--- src/rtl/instr_fetch_unit.sv ---
// ---------------------------------------------------------------------------
// instr_fetch_unit
// Fetches 32-bit instruction words from a synchronous instruction memory
// (1-cycle read latency) and hands them to decode through a valid/ready
// handshake. Owns the PC and applies redirects from EX. A 2-entry FIFO plus
// one in-flight read slot sustains one instruction per cycle.
//
// Ports
//   clk_i            clock, all state on the rising edge
//   arst_i           asynchronous active-high reset
//   en_i             fetch enable (0 = no new requests, in-flight completes)
//   imem_req_o       read request to instruction memory
//   imem_addr_o      read byte address (= PC, bits[1:0] always 0)
//   imem_rdata_i     read data, valid one cycle after an issued request
//   instr_valid_o    FIFO head holds a valid instruction
//   instr_ready_i    decode accepts the head this cycle
//   instr_o          head instruction word
//   instr_pc_o       PC of the head instruction
//   opcode_o         instr_o[6:0], for the control unit
//   redirect_i       flush and restart fetch at redirect_pc_i
//   redirect_pc_i    new PC, bits[1:0] forced to 0
//   instr_illegal_o  head opcode not supported (only with the macro below)
//
// Build option
//   ILLEGAL_OPCODE_CHECK_EN : when defined, each FIFO entry stores an
//   "illegal opcode" flag computed at push time and instr_illegal_o reports
//   it for the head entry. When undefined, instr_illegal_o is tied to 0 and
//   no flag storage exists.
// ---------------------------------------------------------------------------
module instr_fetch_unit #(
  parameter int                ADDR_W   = 64,
  parameter int                INSTR_W  = 32,
  parameter logic [ADDR_W-1:0] RESET_PC = '0
) (
  input  logic               clk_i,
  input  logic               arst_i,
  input  logic               en_i,
  output logic               imem_req_o,
  output logic [ADDR_W-1:0]  imem_addr_o,
  input  logic [INSTR_W-1:0] imem_rdata_i,
  output logic               instr_valid_o,
  input  logic               instr_ready_i,
  output logic [INSTR_W-1:0] instr_o,
  output logic [ADDR_W-1:0]  instr_pc_o,
  output logic [6:0]         opcode_o,
  input  logic               redirect_i,
  input  logic [ADDR_W-1:0]  redirect_pc_i,
  output logic               instr_illegal_o
);

  // Architectural state
  logic [ADDR_W-1:0]  pc_q, pc_d;
  logic [1:0]         count_q, count_d;
  logic               rd_ptr_q, rd_ptr_d;
  logic               wr_ptr_q, wr_ptr_d;
  logic               inflight_q, inflight_d;
  logic [ADDR_W-1:0]  inflight_pc_q, inflight_pc_d;

  // FIFO storage (2 entries)
  logic [INSTR_W-1:0] fifo_instr_q [2];
  logic [ADDR_W-1:0]  fifo_pc_q    [2];

  logic               pop;
  logic               push;
  logic               issue;
  logic [2:0]         credit_used;

  // Occupancy the FIFO will need once the current in-flight word lands,
  // counting the slot freed by a pop this cycle. Issuing only while this is
  // below 2 guarantees every returning word has a free entry.
  assign credit_used = {1'b0, count_q} - {2'b00, pop} + {2'b00, inflight_q};

  always_comb begin
    pop           = instr_valid_o & instr_ready_i;
    push          = inflight_q & ~redirect_i;
    issue         = ~arst_i & en_i & ~redirect_i & (credit_used < 3'd2);

    pc_d          = pc_q;
    count_d       = count_q;
    rd_ptr_d      = rd_ptr_q;
    wr_ptr_d      = wr_ptr_q;
    inflight_d    = 1'b0;
    inflight_pc_d = inflight_pc_q;

    if (redirect_i) begin
      // Flush wins over pop/push/issue; the in-flight response is dropped
      // simply by not pushing it (inflight_d stays 0).
      count_d  = 2'd0;
      rd_ptr_d = 1'b0;
      wr_ptr_d = 1'b0;
      pc_d     = redirect_pc_i & ~ADDR_W'(3);
    end else begin
      count_d = count_q + {1'b0, push} - {1'b0, pop};
      if (pop) begin
        rd_ptr_d = ~rd_ptr_q;
      end
      if (push) begin
        wr_ptr_d = ~wr_ptr_q;
      end
      if (issue) begin
        inflight_d    = 1'b1;
        inflight_pc_d = pc_q;
        pc_d          = pc_q + ADDR_W'(4);
      end
    end
  end

  always_ff @(posedge clk_i or posedge arst_i) begin
    if (arst_i) begin
      pc_q          <= RESET_PC;
      count_q       <= 2'd0;
      rd_ptr_q      <= 1'b0;
      wr_ptr_q      <= 1'b0;
      inflight_q    <= 1'b0;
      inflight_pc_q <= '0;
    end else begin
      pc_q          <= pc_d;
      count_q       <= count_d;
      rd_ptr_q      <= rd_ptr_d;
      wr_ptr_q      <= wr_ptr_d;
      inflight_q    <= inflight_d;
      inflight_pc_q <= inflight_pc_d;
    end
  end

  // FIFO data: reset so the head reads as zero straight out of reset.
  always_ff @(posedge clk_i or posedge arst_i) begin
    if (arst_i) begin
      for (int i = 0; i < 2; i++) begin
        fifo_instr_q[i] <= '0;
        fifo_pc_q[i]    <= '0;
      end
    end else if (push) begin
      fifo_instr_q[wr_ptr_q] <= imem_rdata_i;
      fifo_pc_q[wr_ptr_q]    <= inflight_pc_q;
    end
  end

  assign imem_req_o    = issue;
  assign imem_addr_o   = pc_q;
  assign instr_valid_o = (count_q != 2'd0);
  assign instr_o       = fifo_instr_q[rd_ptr_q];
  assign instr_pc_o    = fifo_pc_q[rd_ptr_q];
  assign opcode_o      = instr_o[6:0];

`ifdef ILLEGAL_OPCODE_CHECK_EN
  logic fifo_ill_q [2];
  logic push_illegal;

  always_comb begin
    case (imem_rdata_i[6:0])
      7'b0110011, 7'b0010011, 7'b1100011,
      7'b1101111, 7'b0000011, 7'b0100011: push_illegal = 1'b0;
      default:                            push_illegal = 1'b1;
    endcase
  end

  always_ff @(posedge clk_i or posedge arst_i) begin
    if (arst_i) begin
      for (int i = 0; i < 2; i++) begin
        fifo_ill_q[i] <= 1'b0;
      end
    end else if (push) begin
      fifo_ill_q[wr_ptr_q] <= push_illegal;
    end
  end

  assign instr_illegal_o = instr_valid_o & fifo_ill_q[rd_ptr_q];
`else
  assign instr_illegal_o = 1'b0;
`endif

endmodule

--- config.mk ---
export PLATFORM = asap7
export DESIGN_NAME = instr_fetch_unit
export DESIGN_NICKNAME = d
export VERILOG_FILES = /design/src/rtl/instr_fetch_unit.sv
export SDC_FILE = /design/constraint.sdc
export NUM_CORES = 1
export LEC_CHECK = 0
export BUFFER_PORTS_ARGS = -buffer_cell BUFx4_ASAP7_75t_R
export CORE_MARGIN = 1
export CORE_UTILIZATION = 45
export CORNER = TC
export DETAILED_ROUTE_END_ITERATION = 7
export PLACE_DENSITY = 0.71
export SYNTH_ARGS = -nofsm -noshare
export SYNTH_HDL_FRONTEND = slang
export SYNTH_SLANG_ARGS = --single-unit
export TNS_END_PERCENT = 30
--- constraint.sdc ---
# times in ps, capacitances in fF
create_clock -name clk_i -period 2120 [get_ports clk_i]
set_input_delay 318 -clock clk_i [delete_from_list [all_inputs] [get_ports clk_i]]
set_output_delay 318 -clock clk_i [all_outputs]
set_load 2 [all_outputs]
==> impl_metrics.py <==
metrics = {
    "run_status": {
        "outcome": "finished with violations",
        "violations": "slew limit",
    },
    "power_and_ir_drop": {
        "swShare": 0.3107,
        "power_frac_seq": 0.445,
        "p_comb_frac": 0.296,
        "intPower_mw": 0.3530,
        "p_switching_mw": 0.1592,
        "pwr-share-clk": 0.259,
        "ir_worst_vdd_mv": 0.6330,
        "p_total_mw": 0.5124,
        "total_leakage_power_nw": 202.6,
        "pwr_density_cell_nw_per_um2": 1814,
    },
    "drt": {
        "m4_length_um": 636,
        "wl_per_cell_um": 2.363,
        "m2_length_um": 1992,
        "drtIter0Drc": 437,
        "vias": 16840,
        "m3_wirelength_um": 2642,
        "vias_per_cell": 7.310,
        "dr.pass1.iters": 5,
        "route.detailed.drc": 0,
        "ant_nets": 0,
        "wl_um": 5441,
    },
    "clock_tree": {
        "cts_hold_buf": 0,
        "cts-resized-gates": 0,
        "root_buffer": "BUFx8",
        "cts_tree": "built",
        "cts.clk_slew.worst_paths_ps": 19,
        "cts-buffers-inserted": 19,
        "clockBufferDepth": 3,
        "cts_setup_buffers": 0,
        "cts_max_level": 1,
        "clock_latency_ps": 94,
        "cts_sinks": 317,
    },
    "floorplanning": {
        "die_h_um": 24.90,
        "pin_count": 271,
        "die_area_um2": 619.9,
        "num_rows": 84,
        "die_w_um": 24.90,
        "coreArea_um2": 518.1,
        "start_util": 0.4555,
    },
    "timing": {
        "finClkSkew_ps": 12.35,
        "hold_violations": 0,
        "fin_tns_setup_ps": 0,
        "max_freq_mhz": 972.4,
        "rsz0062_at_grt": "no",
        "setup_slack_ps": 1092,
        "worst_slew_pin_slew_ps": 324.1,
        "period_needed_ps": 1028,
        "setup_viol": 0,
        "slew_headroom": -0.01286,
        "slew_violations": 22,
        "min_period_over_period": 0.4851,
    },
    "placed_design": {
        "portBuffers": 263,
        "dp_cells": 2269,
        "post-place-ws_ps": 1095,
        "place.gp.congestion": 0.5623,
        "dp_hpwl_um": 3618,
    },
    "layout": {
        "drive_above_1_share": 0.3340,
        "fin_util": 0.5452,
        "num_antenna_cells": 0,
        "final_cells": 2303,
        "layout_common_cells": "DFFASRHQNx1, TIEHIx1, OA21x2, BUFx4, NAND2x1",
        "area_delta_synth_final_pct": 19.70,
        "num-nets-final": 2223,
        "fillCellCount": 2679,
    },
    "setup_path": {
        "cp-start-kind": "input port",
        "rr_endpoint": "imem_addr_o[36]$_DFFE_PP0P_",
        "rrSetupSlack_ps": 1527,
        "crit_fanout": 70,
        "crit_required_ps": 1802,
        "reg2reg_from": "count_q[0]$_DFF_PP0_",
        "cp.arrival_ps": 710,
        "reg2reg_depth": 8,
        "critPathKind": "in -> out",
        "cp-end-kind": "output pin",
    },
    "synth": {
        "synth_cell_types": 31,
        "yosys.area.top_type": "DFFASRHQNx1",
        "synthTopCellsByArea": "DFFASRHQNx1, OA21x2, NAND2x1",
        "syn_inst": 1620,
        "ys.warnings.count": 1,
        "synth_top_cell_area_share": 0.5093,
        "netlist_area_um2": 236.0,
        "ys_ff_latch": 317,
        "syn_avg_cell_area_um2": 0.1457,
        "synth-seq-area-share": 0.5093,
    },
    "global_route": {
        "grt_start_max_net_pins": 132,
        "grtUsageTotal": 0.1040,
        "overflow": 0,
        "grt_pass1_wl_um": 8351,
        "grt_pass1_vias": 15130,
    },
    "run": {
        "cap_violations": 0,
    },
    "worst_hold_path": {
        "hold_depth": 1,
        "hold_start": "fifo_pc_q[111]$_DFFE_PP0P_",
        "hold_end": "fifo_pc_q[111]$_DFFE_PP0P_",
        "hold_class": "reg -> reg",
    },
}
==> cells in the mapped netlist <==
cell type,number
AND2x2,66
NOR3x1,4
DFFASRHQNx1,317
AND3x1,40
XOR2x2,1
OAI22x1,1
AO221x1,18
AOI21x1,81
BUFx6f,2
NOR2x1,25
OA21x2,270
OA211x2,12
OR4x2,1
AO32x1,23
AOI211x1,3
AND4x1,8
OAI21x1,7
OR5x1,7
AO21x1,64
OR2x2,42
TIEHIx1,1
AND5x1,4
INVx1,179
AO22x1,16
NAND2x1,237
OR3x1,49
XNOR2x2,6
AO31x2,1
OR4x1,19
BUFx2,115
TIELOx1,1
==> how the worst max path moves through the flow <==
stage / startpoint / to / slack [ps]
finish: redirect_i / imem_req_o / 1092
global route: redirect_i / imem_req_o / 1069
floorplan: arst_i / imem_req_o / 254
detailed placement: redirect_i / imem_req_o / 1095
CTS: redirect_i / imem_req_o / 1097
global placement: redirect_i / imem_req_o / 1093
==> logic make-up after synthesis <==
kind of cell	Yosys count	share of synthesized area
AO/OA/AOI/OAI	496	0.2252
XOR/XNOR	7	0.004758
buffers and inverters	296	0.06995
flip-flops	317	0.5093
other	2	0.0003707
AND/OR/NAND/NOR	502	0.1905
==> power groups by stage <==
| stage | Combinational, mW | Clock [mW] | Sequential [mW] |
|---|---|---|---|
| 4_1_cts | 0.153 | 0.134 | 0.228 |
| 6_report | 0.152 | 0.133 | 0.228 |
| 3_5_place_dp | 0.152 | 0 | 0.232 |
| 3_3_place_gp | 0.150 | 0 | 0.231 |
| 2_1_floorplan | 0.105 | 0 | 0.231 |
| 5_1_grt | 0.159 | 0.140 | 0.230 |
==> sequential cells by signal, summed over array words and instances (netlist names) <==
register,count
imem_addr_o,62
fifo_pc_q,124
fifo_instr_q,64
inflight_pc_q,62
rd_ptr_q,1
count_q,2
inflight_q,1
wr_ptr_q,1
==> final cells by class <==
class                      instances  area (um^2)  area share
clock inverter                     7       0.9185    0.003252
sequential                       317        120.2      0.4254
inverter                         179        7.888     0.02793
multi-input combinational       1005        99.20      0.3512
clock buffer                      27        6.736     0.02385
tap                              168        4.899     0.01734
timing repair buffer             278        28.56      0.1011
tie                              322        14.08     0.04986
==> worst max-delay path: stages <==
cell	delay, ps
BUFx4	55
INVx1	95
AND3x1	133
NAND2x1	35
INVx2	18
BUFx4	28
==> per-stage QoR <==
stage          hold WS [ps]  instance area [um^2]
2_1_floorplan         56.76                 250.0
3_3_place_gp          58.27                 274.8
3_5_place_dp          58.78                 274.8
4_1_cts               58.28                 282.5
5_1_grt               59.10                 282.5
6_report              57.62                 282.5
==> routing by layer <==
metal,share of wire,global-route usage,vias up
M2,0.37,0.2513,9465
M1,-,-,6048
M3,0.49,0.2106,1143
M4,0.12,0.02766,180
M6,0,0,0
M5,0.031,0.02082,0
M7,0,0,-
Power figures use the tool's default switching activity.
